--- src/rtl/branch_predictor.sv ---
// ---------------------------------------------------------------------------
// branch_predictor
//   Dynamic branch direction predictor for the fetch/decode front end.
//   A table of saturating counters is indexed either by the fetch PC
//   (bimodal, MODE=0) or by the PC xor'ed with a global history register
//   (gshare, MODE=1). A lookup presented in one cycle is answered in the
//   next cycle, lined up with the instruction memory read data. Resolved
//   branches from decode train the counters and shift the history.
//   After reset the table is walked once, one entry per cycle, to the
//   weakly-taken value; meanwhile predictions fall back to static taken.
//
// Ports
//   clk, rst              clock, synchronous active-high reset
//   lookup_valid          lookup request this cycle
//   lookup_pc[31:0]       fetch address
//   hold                  stall: pred_* outputs frozen, lookup ignored
//   pred_valid            pred_* valid, one cycle after an accepted lookup
//   pred_taken            predicted direction
//   pred_idx[IDX_W-1:0]   table index used; comes back later as upd_idx
//   upd_valid             resolved conditional branch this cycle
//   upd_idx[IDX_W-1:0]    table index of that branch
//   upd_taken             actual direction
//   upd_mispred           the prediction for that branch was wrong
//   ready                 table initialised, predictions are dynamic
//   perf_branches[31:0]   upd_valid cycles since reset (wrapping)
//   perf_mispred[31:0]    upd_valid && upd_mispred cycles since reset
// ---------------------------------------------------------------------------
module branch_predictor #(
  parameter  int ENTRIES = 256,
  parameter  int CTR_W   = 2,
  parameter  int GHR_W   = 8,
  parameter  int MODE    = 1,
  localparam int IDX_W   = $clog2(ENTRIES)
) (
  input  logic             clk,
  input  logic             rst,
  input  logic             lookup_valid,
  input  logic [31:0]      lookup_pc,
  input  logic             hold,
  output logic             pred_valid,
  output logic             pred_taken,
  output logic [IDX_W-1:0] pred_idx,
  input  logic             upd_valid,
  input  logic [IDX_W-1:0] upd_idx,
  input  logic             upd_taken,
  input  logic             upd_mispred,
  output logic             ready,
  output logic [31:0]      perf_branches,
  output logic [31:0]      perf_mispred
);

  typedef enum logic {INIT, RUN} state_t;

  localparam logic [CTR_W-1:0] CTR_MAX  = {CTR_W{1'b1}};
  localparam logic [CTR_W-1:0] CTR_WEAK = CTR_W'(1 << (CTR_W - 1));

  state_t             state;
  logic [IDX_W-1:0]   init_ptr;
  logic [GHR_W-1:0]   ghr;
  logic [CTR_W-1:0]   ctr_table [ENTRIES];

  logic [IDX_W-1:0]   lookup_idx;
  logic [CTR_W-1:0]   lookup_ctr;
  logic [CTR_W-1:0]   upd_ctr_old;
  logic [CTR_W-1:0]   upd_ctr_new;
  logic               upd_write;
  logic               wr_en;
  logic [IDX_W-1:0]   wr_addr;
  logic [CTR_W-1:0]   wr_data;

  // PC bits below the word offset and above the index never reach the table.
  logic unused_pc_bits;
  assign unused_pc_bits = ^{lookup_pc[31:IDX_W+2], lookup_pc[1:0]};

  // Index uses the history as it stood before any update landing this cycle.
  assign lookup_idx = lookup_pc[IDX_W+1:2] ^ ((MODE == 1) ? IDX_W'(ghr) : '0);

  // Training only happens once the table holds defined values.
  assign upd_write   = (state == RUN) && upd_valid;
  assign upd_ctr_old = ctr_table[upd_idx];

  // Saturating step; the counter never wraps past either end.
  always_comb begin
    upd_ctr_new = upd_ctr_old;
    if (upd_taken) begin
      if (upd_ctr_old != CTR_MAX) upd_ctr_new = upd_ctr_old + 1'b1;
    end else begin
      if (upd_ctr_old != '0) upd_ctr_new = upd_ctr_old - 1'b1;
    end
  end

  // A lookup hitting the entry being trained this cycle sees the new value.
  assign lookup_ctr = (upd_write && (upd_idx == lookup_idx)) ? upd_ctr_new
                                                             : ctr_table[lookup_idx];

  // Single write port shared by the init walk and training.
  always_comb begin
    wr_en   = 1'b0;
    wr_addr = upd_idx;
    wr_data = upd_ctr_new;
    if (!rst) begin
      if (state == INIT) begin
        wr_en   = 1'b1;
        wr_addr = init_ptr;
        wr_data = CTR_WEAK;
      end else if (upd_valid) begin
        wr_en = 1'b1;
      end
    end
  end

  // Counter storage has no reset so it can map onto distributed RAM.
  always_ff @(posedge clk) begin
    if (wr_en) ctr_table[wr_addr] <= wr_data;
  end

  // Control FSM, history, prediction outputs and performance counters.
  always_ff @(posedge clk) begin
    if (rst) begin
      state         <= INIT;
      init_ptr      <= '0;
      ghr           <= '0;
      pred_valid    <= 1'b0;
      pred_taken    <= 1'b1;
      pred_idx      <= '0;
      ready         <= 1'b0;
      perf_branches <= '0;
      perf_mispred  <= '0;
    end else begin
      case (state)
        INIT: begin
          init_ptr <= init_ptr + 1'b1;
          if (init_ptr == IDX_W'(ENTRIES - 1)) begin
            state <= RUN;
            ready <= 1'b1;
          end
        end
        RUN: begin
          if (upd_valid) ghr <= (ghr << 1) | GHR_W'(upd_taken);
        end
        default: state <= INIT;
      endcase

      // Until the table is initialised, fall back to static taken.
      if (!hold) begin
        pred_valid <= lookup_valid;
        if (lookup_valid) begin
          pred_taken <= (state == RUN) ? lookup_ctr[CTR_W-1] : 1'b1;
          pred_idx   <= lookup_idx;
        end
      end

      if (upd_valid) perf_branches <= perf_branches + 32'd1;
      if (upd_valid && upd_mispred) perf_mispred <= perf_mispred + 32'd1;
    end
  end

endmodule

--- config.mk ---
export PLATFORM = ihp-sg13g2
export DESIGN_NAME = branch_predictor
export DESIGN_NICKNAME = d
export VERILOG_FILES = /design/src/rtl/branch_predictor.sv
export SDC_FILE = /design/constraint.sdc
export NUM_CORES = 1
export LEC_CHECK = 0
export ABC_AREA = 0
export BUFFER_PORTS_ARGS = -buffer_cell sg13g2_buf_2
export CAP_MARGIN = 20
export CORE_MARGIN = 20
export CORE_UTILIZATION = 35
export DETAILED_ROUTE_END_ITERATION = 16
export SLEW_MARGIN = 0
export SYNTH_ARGS = -nofsm -noshare
export SYNTH_HDL_FRONTEND = slang
export SYNTH_SLANG_ARGS = --single-unit
--- constraint.sdc ---
create_clock -name clk -period 3.7 [get_ports clk]
set_input_delay 0.185 -clock clk [delete_from_list [all_inputs] [get_ports clk]]
set_output_delay 0.185 -clock clk [all_outputs]
set_load 0.005 [all_outputs]
--- ihp-sg13g2_excerpts/config.mk ---
# Some lines of ihp-sg13g2/config.mk
# The design's config.mk overrides what is set with ?=.
export DONT_USE_CELLS += \
sg13g2_lgcp_1 \
sg13g2_sighold \
sg13g2_slgcp_1 \
sg13g2_dfrbp_2
export IO_PLACER_V ?= Metal2
export IO_PLACER_H ?= Metal3
export CORE_MARGIN ?= 17.5
export PLACE_DENSITY ?= 0.65
export MIN_ROUTING_LAYER    ?= Metal2
export MAX_ROUTING_LAYER    ?= Metal5
--- ihp-sg13g2_excerpts/tech.lef ---
# Some lines of ihp-sg13g2/lef/sg13g2_tech.lef
LAYER Metal2
  TYPE ROUTING ;
  DIRECTION VERTICAL ;
  PITCH 0.48 ;
  WIDTH 0.20 ;
END Metal2
LAYER Metal3
  TYPE ROUTING ;
  DIRECTION HORIZONTAL ;
  PITCH 0.42 ;
  WIDTH 0.20 ;
END Metal3
LAYER Metal4
  TYPE ROUTING ;
  DIRECTION VERTICAL ;
  PITCH 0.48 ;
  WIDTH 0.20 ;
END Metal4
LAYER Metal5
  TYPE ROUTING ;
  DIRECTION HORIZONTAL ;
  PITCH 0.42 ;
  WIDTH 0.20 ;
END Metal5
# Some lines of ihp-sg13g2/lef/sg13g2_stdcell.lef
SITE CoreSite
  CLASS CORE ;
  SIZE 0.48 BY 3.78 ;
END CoreSite
--- ihp-sg13g2_excerpts/setRC.tcl ---
# Some lines of ihp-sg13g2/setRC.tcl
# kohm/um and pF/um, for estimates until the routed wires are extracted.
set_layer_rc -layer Metal2 -resistance 2.53519E-03 -capacitance 1.69121E-04
set_layer_rc -layer Metal3 -resistance 1.54329E-03 -capacitance 1.82832E-04
set_layer_rc -layer Metal4 -resistance 6.31424E-04 -capacitance 1.66454E-04
set_layer_rc -layer Metal5 -resistance 6.84051E-04 -capacitance 8.57431E-05
set_wire_rc -signal -resistance 2.07259E-03 -capacitance 1.73072E-04
set_wire_rc -clock -resistance 2.48603E-03 -capacitance 1.44812E-04
--- ihp-sg13g2_excerpts/cells.lib ---
/* Parts of the Liberty data used for synthesis and timing (excerpt, values as in the source).
   Cells: for some kinds of gate, the type with the most total area after synthesis (run 1). Some
   cells of the worst setup path after synthesis (run 1) are included. Delay tables are given for
   some arcs of that path, cut to the rows and columns near its slews and loads. Where several
   tables fit an arc's edges, the slowest sets its delay; tables that set no delay on this path are
   left out. Everything else is left out. */
/* ihp-sg13g2/lib/sg13g2_stdcell_typ_1p20V_25C.lib */
library (sg13g2_stdcell_typ_1p20V_25C) {
  delay_model : table_lookup;
  capacitive_load_unit (1,pf);
  leakage_power_unit : "1pW";
  time_unit : "1ns";
  voltage_unit : "1V";
  nom_temperature : 25;
  nom_voltage : 1.2;
  operating_conditions (sg13g2_stdcell_typ_1p20V_25C) {
    process : 1;
    temperature : 25;
    voltage : 1.2;
  }
  lu_table_template (TIMING_DELAY_7x7ds1) {
    variable_1 : input_net_transition;
    variable_2 : total_output_net_capacitance;
  }
  cell (sg13g2_a22oi_1) {
    area : 10.8486;
    pin (Y) {
      direction : "output";
      function : "!((A1*A2)+(B1*B2))";
      timing () {
        related_pin : "A2";
        timing_sense : negative_unate;
        timing_type : combinational;
        when : "(A1 * B1)";
        cell_rise (TIMING_DELAY_7x7ds1) {
          index_1 ("0.0186, 0.0966");
          index_2 ("0.001, 0.0234");
          values ( \
            "0.0613914, 0.19217", \
            "0.0914372, 0.225951" \
          );
        }
      }
    }
    pin (A1) {
      direction : "input";
      capacitance : 0.00310361;
      rise_capacitance : 0.00308057;
      fall_capacitance : 0.00312665;
    }
    pin (A2) {
      direction : "input";
      capacitance : 0.00309569;
      rise_capacitance : 0.00314706;
      fall_capacitance : 0.00304433;
    }
    pin (B1) {
      direction : "input";
      capacitance : 0.00303787;
      rise_capacitance : 0.00317505;
      fall_capacitance : 0.0029007;
    }
    pin (B2) {
      direction : "input";
      capacitance : 0.00301539;
      rise_capacitance : 0.00307879;
      fall_capacitance : 0.002952;
    }
  }
  cell (sg13g2_buf_2) {
    area : 9.072;
    pin (X) {
      direction : "output";
      function : "A";
      timing () {
        related_pin : "A";
        timing_sense : positive_unate;
        timing_type : combinational;
        cell_rise (TIMING_DELAY_7x7ds1) {
          index_1 ("0.0186, 0.0966");
          index_2 ("0.0468, 0.078, 0.1296");
          values ( \
            "0.126202, 0.169967, 0.241918", \
            "0.164723, 0.20844, 0.280341" \
          );
        }
      }
    }
    pin (A) {
      direction : "input";
      capacitance : 0.00261926;
      rise_capacitance : 0.002663;
      fall_capacitance : 0.00257552;
    }
  }
  cell (sg13g2_dfrbpq_1) {
    area : 48.9888;
    cell_leakage_power : 510.516;
    pin (Q) {
      direction : "output";
      function : "IQ";
    }
    pin (CLK) {
      direction : "input";
      capacitance : 0.00276968;
      rise_capacitance : 0.00296935;
      fall_capacitance : 0.00253673;
    }
    pin (D) {
      direction : "input";
      capacitance : 0.00141962;
      rise_capacitance : 0.00140953;
      fall_capacitance : 0.00142972;
    }
    pin (RESET_B) {
      direction : "input";
      capacitance : 0.00508666;
      rise_capacitance : 0.00509659;
      fall_capacitance : 0.00507838;
    }
    ff (IQ,IQN) {
      clear : "RESET_B'";
      clocked_on : "CLK";
      next_state : "D";
    }
  }
  cell (sg13g2_mux4_1) {
    area : 38.1024;
    cell_leakage_power : 464.975;
    pin (X) {
      direction : "output";
      function : "(A0*(!S0*!S1))+(A1*(S0*!S1))+(A2*(!S0*S1))+(A3*(S0*S1))";
      timing () {
        related_pin : "S0";
        timing_sense : negative_unate;
        timing_type : combinational;
        when : "(A2 * !A3 * S1)";
        cell_fall (TIMING_DELAY_7x7ds1) {
          index_1 ("0.0186, 0.0966, 0.174");
          index_2 ("0.001, 0.0234");
          values ( \
            "0.194835, 0.275779", \
            "0.234428, 0.315231", \
            "0.259685, 0.3404" \
          );
        }
      }
    }
    pin (A0) {
      direction : "input";
      capacitance : 0.0027824;
      rise_capacitance : 0.00282588;
      fall_capacitance : 0.00273892;
    }
    pin (A1) {
      direction : "input";
      capacitance : 0.00275974;
      rise_capacitance : 0.00280055;
      fall_capacitance : 0.00271894;
    }
    pin (A2) {
      direction : "input";
      capacitance : 0.00278105;
      rise_capacitance : 0.0028228;
      fall_capacitance : 0.0027393;
    }
    pin (A3) {
      direction : "input";
      capacitance : 0.00284281;
      rise_capacitance : 0.00288339;
      fall_capacitance : 0.00280222;
    }
    pin (S0) {
      direction : "input";
      capacitance : 0.00824878;
      rise_capacitance : 0.00983066;
      fall_capacitance : 0.0066669;
    }
    pin (S1) {
      direction : "input";
      capacitance : 0.00501805;
      rise_capacitance : 0.0050733;
      fall_capacitance : 0.0049628;
    }
  }
  cell (sg13g2_nand2_1) {
    area : 7.2576;
    cell_leakage_power : 81.2456;
    pin (Y) {
      direction : "output";
      function : "!(A*B)";
    }
    pin (A) {
      direction : "input";
      capacitance : 0.00288593;
      rise_capacitance : 0.00292764;
      fall_capacitance : 0.00284422;
    }
    pin (B) {
      direction : "input";
      capacitance : 0.00297812;
      rise_capacitance : 0.00309603;
      fall_capacitance : 0.0028602;
    }
  }
  cell (sg13g2_nand3_1) {
    area : 9.072;
    pin (Y) {
      direction : "output";
      function : "!(A*B*C)";
      timing () {
        related_pin : "C";
        timing_sense : negative_unate;
        timing_type : combinational;
        cell_fall (TIMING_DELAY_7x7ds1) {
          index_1 ("0.0186, 0.0966, 0.174");
          index_2 ("0.001, 0.0234");
          values ( \
            "0.0571511, 0.192513", \
            "0.0828929, 0.223763", \
            "0.099889, 0.250183" \
          );
        }
      }
    }
    pin (A) {
      direction : "input";
      capacitance : 0.00287977;
      rise_capacitance : 0.00291574;
      fall_capacitance : 0.0028438;
    }
    pin (B) {
      direction : "input";
      capacitance : 0.00300949;
      rise_capacitance : 0.00311491;
      fall_capacitance : 0.00290407;
    }
    pin (C) {
      direction : "input";
      capacitance : 0.00297917;
      rise_capacitance : 0.00310025;
      fall_capacitance : 0.00285809;
    }
  }
  cell (sg13g2_o21ai_1) {
    area : 9.072;
    cell_leakage_power : 126.64;
    pin (Y) {
      direction : "output";
      function : "!((A1+A2)*B1)";
      timing () {
        related_pin : "A1";
        timing_sense : negative_unate;
        timing_type : combinational;
        cell_rise (TIMING_DELAY_7x7ds1) {
          index_1 ("0.0186, 0.0966, 0.174");
          index_2 ("0.001, 0.0234, 0.039");
          values ( \
            "0.0668415, 0.223627, 0.330984", \
            "0.0953483, 0.256032, 0.363672", \
            "0.113884, 0.283765, 0.391799" \
          );
        }
      }
    }
    pin (A1) {
      direction : "input";
      capacitance : 0.00337155;
      rise_capacitance : 0.00346418;
      fall_capacitance : 0.00327892;
    }
    pin (A2) {
      direction : "input";
      capacitance : 0.0033406;
      rise_capacitance : 0.00352754;
      fall_capacitance : 0.00315366;
    }
    pin (B1) {
      direction : "input";
      capacitance : 0.00320963;
      rise_capacitance : 0.00329962;
      fall_capacitance : 0.00311964;
    }
  }
}
# ---- Word-level counts from Yosys, hierarchy flattened
# Memory sizes are Yosys's and may differ from the RTL's.
# Cells that the tools add are included.
dict set report word_totals {
  ff_bits 92
  latchBits 0
  ramBits 512
  rom_bits 0
  output_inout_bits 75
  elab_cells 45
  mem_count 1
}
# memory words width rd rd_clocked_by_memory_dff write_ports line
set memory_table {}
lappend memory_table {ctr_table 256 2 2 0 1 60} ;# logic [CTR_W-1:0] ctr_table [ENTRIES];
dict set report op_classes {
  addsub 5
  mul 0
  div 0
  order_cmp 0
  n_eq_ne 3
  n_shift 0
  n_mux 16
  bitwise 4
  reduce_logical 7
}
# cell count
set ops {}
lappend ops {{$add A32 B1 Y32 const B} 2}
lappend ops {{$mux W8} 2}
lappend ops {{$mux W2} 6}
lappend ops {{$add A8 B1 Y8 const B} 1}
lappend ops {{$eq A8 B8 Y1} 1}
lappend ops {{$eq A8 B8 Y1 const B} 1}
lappend ops {{$mux W1} 8}
lappend ops {{$or A8 B1 Y8} 1}
lappend ops {{$xor A8 B8 Y8} 1}
lappend ops {{$reduce_and A2 Y1} 3}
lappend ops {{$logic_and A1 B1 Y1} 3}
lappend ops {{$add A2 B1 Y2 const B} 1}
lappend ops {{$ne A2 B2 Y1 const B} 1}
lappend ops {{$not A1 Y1} 2}
lappend ops {{$reduce_bool A2 Y1} 1}
lappend ops {{$sub A2 B1 Y2 const B} 1}

# ---- Depth between registers and ports, before layout
# Gate-level depths: netlist (run 1).
# An unclocked memory read counts as a cell.
dict set report logic_depth {
  word_depth 6
  mapped_depth 17
}

# ---- Worst setup path before layout (run 1)
# OpenSTA, ideal clock, no wires.
dict set report synth_path {
  path_kind {input to register}
  start {in upd_idx[2]}
  end {mem ctr_table[101][1]}
  t_arrival_ns 2.018
  t_required_ns 3.578
  path_slack_ns 1.560
  path_stages 15
  n_path_buf 6
  path_cell_list {buf_4 buf_8 buf_2 mux4_1 a22oi_1 nand2_1 a221oi_1 a221oi_1 a21o_1 o21ai_1 nand3_1 buf_2 buf_2 buf_2 mux2_1}
}
dict set report synth_via {
  elab_chain_len 6
  word_cells_on_any_way 12
}
# item line
set synth_rtl {}
lappend synth_rtl {{start: declaration} 44} ;# input logic [IDX_W-1:0] upd_idx,
lappend synth_rtl {{$mem_v2 Z256 W2} -}
lappend synth_rtl {{$sub A2 B1 Y2 (tied with other cells)} 88} ;# if (upd_ctr_old != '0) upd_ctr_new = upd_ctr_old - 1'b1;
lappend synth_rtl {{$mux W2 (on tied branches)} {88, 86}}
lappend synth_rtl {{$mux W2} 85} ;# if (upd_taken) begin
lappend synth_rtl {{$mux W2} 102} ;# if (state == INIT) begin
lappend synth_rtl {{$mux W2} 101} ;# if (!rst) begin
lappend synth_rtl {{end: declaration} 60}
# Parallel ways exist; a longest one is shown, timed or not.

# ---- Final worst setup path (run 1)
dict set report layout_path {
  start {in upd_idx[2]}
  end {mem ctr_table[7][1]}
}
# Same word-level chain as after synthesis.

# ---- The excerpt's cells in the synthesized netlist (run 1)
# lib_cell count area_um2
set synth_cells_by_type {}
lappend synth_cells_by_type {dfrbpq_1 604 29589.2}
lappend synth_cells_by_type {mux4_1 202 7696.7}
lappend synth_cells_by_type {nand2_1 446 3236.9}
lappend synth_cells_by_type {o21ai_1 176 1596.7}
lappend synth_cells_by_type {buf_2 65 589.7}
lappend synth_cells_by_type {a22oi_1 37 401.4}
lappend synth_cells_by_type {nand3_1 33 299.4}
lappend synth_cells_by_type {{types not in the excerpt (27)} 1067 13698.7}
lappend synth_cells_by_type {total 2630 57108.7}

# ---- Slew, load and delay along the worst setup path after synthesis (run 1)
# OpenSTA, ideal clock, no wires.
dict set report synth_path_start {
  path_kind {input to register}
  input_arrival_ns 0.1850
}
# lib_cell pins edge_in_out input_transition_ns load_pF arc_delay_ns
set synth_path_arcs {}
lappend synth_path_arcs {buf_4 {A to X} {rise to rise} 0.0000 0.0546 0.1045}
lappend synth_path_arcs {buf_8 {A to X} {rise to rise} 0.0696 0.0852 0.1138}
lappend synth_path_arcs {buf_2 {A to X} {rise to rise} 0.0567 0.0793 0.1905}
lappend synth_path_arcs {mux4_1 {S0 to X} {rise to fall} 0.1698 0.0030 0.2657}
lappend synth_path_arcs {a22oi_1 {A2 to Y} {fall to rise} 0.0403 0.0031 0.0821}
lappend synth_path_arcs {nand2_1 {B to Y} {rise to fall} 0.0692 0.0030 0.0599}
lappend synth_path_arcs {a221oi_1 {A2 to Y} {fall to rise} 0.0387 0.0030 0.1447}
lappend synth_path_arcs {a221oi_1 {A2 to Y} {rise to fall} 0.1097 0.0054 0.1131}
lappend synth_path_arcs {a21o_1 {B1 to X} {fall to fall} 0.0865 0.0061 0.1332}
lappend synth_path_arcs {o21ai_1 {A1 to Y} {fall to rise} 0.0374 0.0060 0.1086}
lappend synth_path_arcs {nand3_1 {C to Y} {rise to fall} 0.0982 0.0026 0.0932}
lappend synth_path_arcs {buf_2 {A to X} {fall to fall} 0.0656 0.0100 0.0951}
lappend synth_path_arcs {buf_2 {A to X} {fall to fall} 0.0302 0.0267 0.1011}
lappend synth_path_arcs {buf_2 {A to X} {fall to fall} 0.0532 0.0284 0.1143}
lappend synth_path_arcs {mux2_1 {A1 to X} {fall to fall} 0.0561 0.0014 0.1137}
dict set report synth_capture {
  t_arrival_ns 2.0185
  t_required_ns 3.5781
  path_slack_ns 1.5596
}

==> results of run 1 <==
==> per-stage QoR <==
stage / area, um^2 / total power [mW] / setup WS, ps / hold WS [ps] / util
detailed placement: 62600 / 10.5 / 557 / 275 / 0.387
floorplan: 61500 / 10.1 / 1560 / 262 / -
global route: 67000 / 16.6 / 757 / 53.5 / 0.414
finish: 67000 / 16.2 / 843 / 102 / 0.414
global placement: 62600 / 10.4 / 567 / 272 / 0.387
CTS: 67000 / 16.3 / 921 / 24.4 / 0.414
==> cells by family after synthesis <==
group | synth area share
AO/OA/AOI/OAI | 0.0442
XOR/XNOR | 0.0231
buffers and inverters | 0.0410
flip-flops | 0.518
multiplexers | 0.261
other | 0.000127
AND/OR/NAND/NOR | 0.113
==> repair_timing <==
item,4_1_cts,5_1_grt
hold buffers,2,0
setup buffers,0,0
hold endpoints to repair,2,0
==> state kept, by name, indices dropped and copies added, names as in the netlist <==
register       cells
ghr                8
init_ptr           8
pred_idx           8
ctr_table        512
pred_valid         1
state              1
ready              1
pred_taken         1
perf_mispred      32
perf_branches     32
==> cell usage in the layout (no fill, tap or decap) <==
cell	count
or3_1	1
o21ai_1	176
a21o_1	8
xnor2_1	48
nand2b_1	21
tiehi	604
xor2_1	43
nand2_1	446
buf_4	12
buf_2	146
nand3b_1	3
a21oi_1	37
nor4_1	11
or2_1	8
mux2_1	397
dlygate4sd3_1	2
nor3_1	28
nor2b_1	24
or4_1	2
a221oi_1	5
and2_1	36
buf_1	232
and4_1	8
a22oi_1	37
a21oi_2	1
buf_8	6
nand3_1	33
dfrbpq_1	604
inv_1	19
inv_4	1
nor4_2	2
nand4_1	24
and3_1	6
buf_16	97
mux4_1	202
nor2_1	156
==> worst paths after layout <==
kind / endpoint / slack, ps
worst max register to register: pred_taken$_SDFFE_PP1P_ / 920
worst max-delay path: ctr_table[7][1]$_DFFE_PP_ / 840
worst min register to register: ctr_table[114][0]$_DFFE_PP_ / 280
worst min-delay path: ghr[0]$_SDFFE_PP0P_ / 100
==> routing by layer <==
layer / part of all wire / wire [um] / track usage / up-vias
Metal1: - / - / - / 11126
Metal2: 0.48 / 58700 / 0.179 / 9964
Metal3: 0.49 / 60200 / 0.142 / 438
Metal4: 0.033 / 4000 / 0.00250 / 12
Metal5: 0.0016 / 195 / 0.000258 / -
==> power by group through the flow <==
| stage | combinational, mW | sequential, mW | clock (mW) |
|---|---|---|---|
| floorplan | 0.806 | 9.33 | 0 |
| global placement | 1.07 | 9.38 | 0 |
| detailed placement | 1.08 | 9.38 | 0 |
| CTS | 1.08 | 9.31 | 5.86 |
| global route | 1.18 | 9.33 | 6.10 |
| finish | 1.10 | 9.31 | 5.83 |
==> worst reg2reg max path: cells and delay by family (launching register included) <==
kind	cells	stage delay (ps)
DFF	1	220
xor gates and xnor gates	1	850
AOI/OAI and AO/OA	4	550
buffers and inverters	1	390
muxes	1	310
and+or+nand+nor	3	340
==> cell usage after synthesis, types with 36 or more instances <==
cell type    n  area share
a21oi_1     37      0.0059
nand2_1    446       0.057
and2_1      36      0.0057
nor2_1     156       0.020
mux2_1     397        0.13
buf_1      138       0.018
dfrbpq_1   604        0.52
xor2_1      43       0.011
buf_2       65       0.010
xnor2_1     48       0.012
a22oi_1     37      0.0070
o21ai_1    176       0.028
mux4_1     202        0.13
==> final cells by class <==
type	count	area, um^2	area share
sequential	604	29600	0.442
multi-input combinational	1763	25200	0.376
clock buffer	97	4400	0.0657
tie	604	4380	0.0654
timing repair buffer	398	3360	0.0501
inverter	19	103	0.00154
clock inverter	1	10.9	0.000162
==> impl_metrics.yaml, run 1 <==
critical_path:
  end_kind: "register"
  crit_type: "input pin to register"
  r2r-start: "ghr[0]$_SDFFE_PP0P_"
  path_cells: "buf_2 > buf_8 > buf_2 > buf_1 > mux4_1 > mux2_1 > mux2_1 > a21oi_1 > a21o_1 > a22oi_1 > o21ai_1 > nand3_1 > buf_2 > buf_1 > buf_1 > mux2_1"
  crit_start: "upd_idx[2]"
  start_kind: "input pin"
  worst-path-stages: 16
  cp_slowest_stage_delay_ps: 340
  cp_data_arrival_time_ps: 3080
  cp_top_family: "buffers and inverters"
  cp.required_ps: 3920
  slowest_stage: "buf_1"
  ff2ff_path_depth: 10
  crit_fanout: 8
  crit_buf_inv: 7
die:
  chipHeight_um: 444
  initial_core_util: 0.353
  die-area_um2: 197000
  coreArea_um2: 162000
  fp.dieW_um: 444
  ios: 122
  row_count: 106
  taps: 0
clock_network:
  cts_buffers: 93
  cts_sinks: 604
  cts-root-buf: "buf_16"
  cts_resized: 0
  cts-htree-levels: 4
  path_clk_slew_ps: 30
  cts_buffer_depth: 3
  clk_latency_ps: 350
  tritoncts: "done"
min_path:
  min-delay-start: "upd_taken"
  hold_class: "input pin to register"
  holdPathStages: 3
timing:
  skew_ps: 11.0
  min_period_over_period: 0.772
  period_needed_ps: 2860
  finalHoldViolCount: 0
  rsz0062_at_grt: "false"
  drv_slew: 0
  fin_setup_tns_ps: 0
  drv_fanout: 1
  setup_violations: 0
  worstMarginPinSlew_ps: 1070
  slew_headroom: 0.573
  fmax_mhz: 350
yosys:
  synth-main-ff-cell: "dfrbpq_1"
  yosys_warnings: 1
  ys_types: 34
  synthCells: 2630
  synth-seq-area-share: 0.518
  syn-cell-area_um2: 57100
  syn_avg_cell_area_um2: 21.7
  synth-seq-cells: 604
run:
  cap_violations: 0
layout:
  fillCellCount: 9473
  areaGrowthSynthToFinish_pct: 17.3
  diodes: 0
  fin_nets: 3530
  final_layout_size_suffix_gt1_frac: 0.0760
  layout.cells.non_filler: 3486
power:
  p_sw_mw: 2.70
  p_int_mw: 13.5
  p_clk_frac: 0.359
  seq_power_share: 0.573
  p_per_area_nw_per_um2: 242
  peakVddDrop_v: 0.00434
  switching_share: 0.166
  cellLeakagePower_nw: 6310
  combPwrFrac: 0.068
grt:
  grt_max_degree: 17
  grt_pass1_wl_um: 178000
  grt_pass1_vias: 22380
  grt_use_total: 0.0800
  grt-ovfl-total: 0
  antenna_found_initial: 0
detailed_routing:
  routedWlPerCell_um: 35.3
  wirelength_um: 123000
  dr_total_vias: 21540
  ant_nets: 0
  drc: 0
  drt_pass1_iterations: 5
  drtIter0Drc: 1145
  viasPerCell: 6.18
placed_design:
  portBuffers: 97
  hpwl_um: 94100
  place_congestion: 0.486
  dp_cells: 3386
run_status:
  violations: "max-fanout violations"
  status: "complete, but fails checks"
(Power assumes the default switching activity.)
==> inputs of run 2 (changes only) <==
- clock period: 3.7 -> 2.52 ns (I/O delays scaled with it)
==> run 2 against run 1 <==
  * The flow still finishes with violations (max-fanout violations)
  * Total power up 48%
  * Cell count up 2.0%
  * Highest routed layer unchanged
  * Worst setup slack worse by 570 ps
  * Sequential share of layout area down 1.2 points
  * Sequential cell count unchanged
  * Die area unchanged
  * Worst hold slack better by 140 ps
  * Register-to-register slack worse by 650 ps
  * Clock power up 46%
==> impl_metrics.yaml, run 2 (synthesized netlist as in run 1, its figures left out) <==
critical_path:
  end_kind: "register"
  cp.required_ps: 2740
  cp_data_arrival_time_ps: 2470
  crit_fanout: 8
  start_kind: "input pin"
  crit_start: "upd_idx[2]"
  r2r-start: "ctr_table[38][1]$_DFFE_PP_"
  timing.reg2reg.setup_slack_ps: 270
  crit_type: "input pin to register"
die:
  ios: 122
  coreArea_um2: 162000
  row_count: 106
  initial_core_util: 0.353
  fp.dieW_um: 444
  die-area_um2: 197000
  chipHeight_um: 444
  taps: 0
detailed_routing:
  routedWlPerCell_um: 35.3
  dr_total_vias: 21991
  drt_pass1_iterations: 5
  drc: 0
  ant_nets: 0
  drtIter0Drc: 1202
  wirelength_um: 125000
  viasPerCell: 6.18
power:
  combPwrFrac: 0.075
  p_clk_frac: 0.356
  cellLeakagePower_nw: 6240
  switching_share: 0.166
  p_int_mw: 20.0
  power.total_mw: 24.0
  seq_power_share: 0.570
  p_per_area_nw_per_um2: 349
  p_sw_mw: 3.98
  peakVddDrop_v: 0.0142
timing:
  min_period_over_period: 0.893
  fin_setup_tns_ps: 0
  period_needed_ps: 2250
  slew_headroom: 0.781
  setup_violations: 0
  finalHoldViolCount: 0
  skew_ps: 35.0
  fmax_mhz: 444
  rsz0062_at_grt: "false"
  drv_fanout: 1
  drv_slew: 0
  worstMarginPinSlew_ps: 549
clock_network:
  tritoncts: "done"
  cts_sinks: 604
  cts_resized: 0
  cts_buffer_depth: 3
  cts-root-buf: "buf_16"
  cts_buffers: 93
  cts-htree-levels: 4
  path_clk_slew_ps: 20
  clk_latency_ps: 370
placed_design:
  hpwl_um: 96000
  portBuffers: 97
  place_congestion: 0.495
grt:
  grt_max_degree: 17
  antenna_found_initial: 0
  grt-ovfl-total: 0
  grt_pass1_wl_um: 183000
  grt_use_total: 0.0819
  grt_pass1_vias: 23051
run_status:
  violations: "max-fanout violations"
  status: "complete, but fails checks"
min_path:
  min-delay-start: "lookup_pc[4]"
  hold_class: "input pin to register"
layout:
  fin_nets: 3600
  largest_register_ffs: 512
  final_cell_mix: "604 x dfrbpq_1, 604 x tiehi, 446 x nand2_1"
  diodes: 0
  top_register: "ctr_table"
  final_layout_size_suffix_gt1_frac: 0.105
  top_regs: "ctr_table: 512 flops, perf_branches: 32 flops, perf_mispred: 32 flops"
  areaGrowthSynthToFinish_pct: 20.6
run:
  cap_violations: 0
run 2: cell types whose count changed in the layout (fill, tap and decap cells not counted), sizes merged:
| cell | before | now |
|---|---|---|
| buf | 493 | 556 |
| dlygate4sd3 | 2 | 9 |
run 2: worst paths after layout:
path / end / cells after the start
worst max-delay path: ctr_table[228][1]$_DFFE_PP_ / 15
worst min-delay path: pred_idx[2]$_SDFFE_PP0P_ / 5
worst max register to register: ctr_table[228][1]$_DFFE_PP_ / 12
worst min register to register: ctr_table[31][0]$_DFFE_PP_ / 2
run 2: critical path, cell delays in order:
cell	delay [ps]
buf_2	130
buf_8	140
buf_4	120
nor2b_1	240
nand3_1	190
and4_1	140
nor4_1	150
a21oi_1	190
a22oi_1	230
nand2_1	140
nand3_1	90
buf_4	180
buf_4	150
buf_1	120
mux2_1	110
run 2: power by group through the flow:
stage	sequential, mW	combinational [mW]	clock [mW]
floorplan	13.7	1.18	0
global placement	13.8	1.74	0
detailed placement	13.8	1.75	0
CTS	13.7	1.76	8.59
global route	13.7	1.91	8.98
finish	13.7	1.79	8.54
run 2: routing by layer:
layer | up-vias | wire, um | track usage
Metal5 | - | 346 | 0.000396
Metal4 | 26 | 4120 | 0.00332
Metal1 | 11300 | - | -
Metal2 | 10189 | 59800 | 0.182
Metal3 | 476 | 61200 | 0.145
run 2: area by class of cell:
| class | instances | area [um^2] |
|---|---|---|
| Tie cell | 604 | 4380 |
| Sequential cell | 604 | 29600 |
| Multi-Input combinational cell | 1763 | 25200 |
| Inverter | 19 | 103 |
| Fill cell | 9367 | 92900 |
| Timing Repair Buffer | 468 | 5200 |
| Clock buffer | 97 | 4400 |
| Clock inverter | 1 | 10.9 |
run 2: per-stage QoR:
step | utilization | hold slack [ps] | worst slack, ps | std cells | cell area, um^2
final | 0.426 | 244 | 270 | 3556 | 68900
after detailed placement | 0.397 | 276 | -9.45 | 3448 | 64300
after floorplan | - | 232 | 437 | 3233 | 61500
after global placement | 0.397 | 271 | 8.92 | 3448 | 64300
after CTS | 0.425 | 26.1 | 215 | 3551 | 68800
after global routing | 0.426 | 88.2 | 56.5 | 3556 | 68900
run 2: timing repair:
item,4_1_cts,5_1_grt
hold endpoints to repair,6,6
setup buffers,0,1
endpoints found under the setup margin,0,1
hold buffers,5,4
==> inputs of run 3 (changes only) <==
- GPL_TIMING_DRIVEN: unset -> 0
==> run 3 against run 2 <==
  * The run still ends with max-fanout violations unresolved
  * Worst setup slack got worse by 260 ps
  * First-iteration DRC count rose by 55%
  * Cell count rose by 1.7%
  * Utilization rose by 0.81 points
  * Maximum frequency fell by 10%
  * Global-route usage rose by 2.1 points
  * Non-clock buffer count rose by 61
  * Largest power group unchanged
==> impl_metrics.yaml, run 3 (synthesized netlist as in run 1, its figures left out) <==
run_status:
  status: "complete, but fails checks"
  violations: "max-fanout violations"
critical_path:
  crit_start: "upd_idx[4]"
  r2r-start: "ghr[2]$_SDFFE_PP0P_"
  start_kind: "input pin"
  crit_buf_inv: 8
  cpMostUsedCell: "buf_2"
  cp.required_ps: 2740
  cp_data_arrival_time_ps: 2730
  path_cells: "buf_1 > inv_1 > buf_2 > buf_1 > nor2_1 > a221oi_1 > and2_1 > nor4_2 > a21oi_1 > o21ai_1 > a21o_1 > buf_2 > buf_4 > buf_2 > buf_4 > o21ai_1"
  cp_slowest_stage_delay_ps: 340
  slowest_stage: "nor2_1"
  cp_top_family: "buffers and inverters"
  end_kind: "register"
  crit_type: "input pin to register"
  crit_fanout: 8
detailed_routing:
  drt_pass1_iterations: 5
  viasPerCell: 6.59
  wl_metal3_um: 74600
  dr_total_vias: 23825
  dr_wl_metal4_um: 11500
  drtIter0Drc: 1869
  wirelength_um: 159000
  routedWlPerCell_um: 44.0
  drc: 0
  ant_nets: 0
  metal2_length_um: 72500
timing:
  min_period_over_period: 0.996
  drv_fanout: 1
  finalHoldViolCount: 0
  worstMarginPinSlew_ps: 561
  layout_setup_ws_ps: 10.8
  skew_ps: 10.2
  drv_slew: 0
  fin_setup_tns_ps: 0
  setup_violations: 0
  fmax_mhz: 399
  slew_headroom: 0.776
  period_needed_ps: 2510
run:
  cap_violations: 0
layout:
  regArea_um2: 29600
  multiInputGateArea_um2: 25300
  final_layout_size_suffix_gt1_frac: 0.134
  fillCellCount: 9241
  top_regs: "ctr_table: 512 flops, perf_branches: 32 flops, perf_mispred: 32 flops"
  fin_nets: 3661
  top_register: "ctr_table"
  final_cell_mix: "604 x dfrbpq_1, 604 x tiehi, 443 x nand2_1"
  diodes: 0
  largest_register_ffs: 512
  areaGrowthSynthToFinish_pct: 22.9
die:
  die-area_um2: 197000
  row_count: 106
  fp.dieW_um: 444
  ios: 122
  taps: 0
  coreArea_um2: 162000
  initial_core_util: 0.353
  chipHeight_um: 444
grt:
  grt_max_degree: 17
  grt_pass1_wl_um: 217000
  grt-ovfl-total: 0
  antenna_found_initial: 3
  grt_use_total: 0.102
  grt_pass1_vias: 23615
power:
  p_per_area_nw_per_um2: 347
  peakVddDrop_v: 0.00820
  power.total_mw: 24.3
  cellLeakagePower_nw: 6200
clock_network:
  tritoncts: "done"
  path_clk_slew_ps: 20
  cts_buffer_depth: 3
  cts_buffers: 93
  cts-root-buf: "buf_16"
  clk_latency_ps: 350
  cts-htree-levels: 4
  cts_sinks: 604
min_path:
  hold_class: "input pin to register"
  min-delay-start: "upd_valid"
placed_design:
  portBuffers: 87
  hpwl_um: 123000
  place_congestion: 0.515
  pre_cts_slack_ps: -2310
==> run 3: changes by cell type in the layout (fill, tap and decap cells not counted), sizes merged <==
| cell | change |
|---|---|
| buf | +67 |
| dlygate4sd3 | -6 |
==> run 3: final cells by class <==
class	count	area share
inverter	19	0.00147
tie	604	0.0625
clock buffer	97	0.0627
buffer	243	0.0398
sequential	604	0.422
timing repair buffer	286	0.0510
clock inverter	1	0.000155
multi-input combinational	1763	0.361
==> run 3: what timing repair did <==
action | 4_1_cts | 5_1_grt
gates cloned | 0 | 0
setup buffers | 11 | 17
hold buffers | 3 | 0
pin swaps | 16 | 21
endpoints found under the setup margin | 514 | 459
gates resized for setup | 305 | 92
hold endpoints to repair | 3 | 0
==> run 3: worst paths after layout <==
check	end	slack, ps	cells past startpoint
min	ghr[7]$_SDFFE_PP0P_	80	5
min reg2reg	ctr_table[172][0]$_DFFE_PP_	280	2
max	ctr_table[119][0]$_DFFE_PP_	10	16
max reg2reg	pred_taken$_SDFFE_PP1P_	90	12
==> run 3: through the flow <==
step	hold slack [ps]	cell area, um^2	utilization	instances
after floorplan	232	61500	-	3233
after global placement	271	62300	0.385	3320
after detailed placement	275	63500	0.393	3490
after CTS	23.1	69500	0.429	3602
after global routing	50.6	70200	0.434	3617
final	79.3	70200	0.434	3617
==> run 3: worst register-to-register path, delay by kind of cell, from the launching register on <==
family                    cells  stage delay [ps]
muxes                         2              470
xor gates and xnor gates      1              150
buffers and inverters         3              540
and+or+nand+nor               3              320
AOI/OAI and AO/OA             3              640
DFF                           1              200
==> run 3: layer usage <==
layer | vias to the layer above | track usage | share of wire
Metal5 | - | 0.000430 | 0.0034
Metal4 | 52 | 0.0125 | 0.072
Metal3 | 945 | 0.175 | 0.47
Metal2 | 11416 | 0.228 | 0.46
Metal1 | 11412 | - | -
==> run 3: power by group <==
part | internal (mW) | switching, mW
Clock | 5.59 | 3.01
Combinational | 0.975 | 1.07
Sequential | 13.5 | 0.180
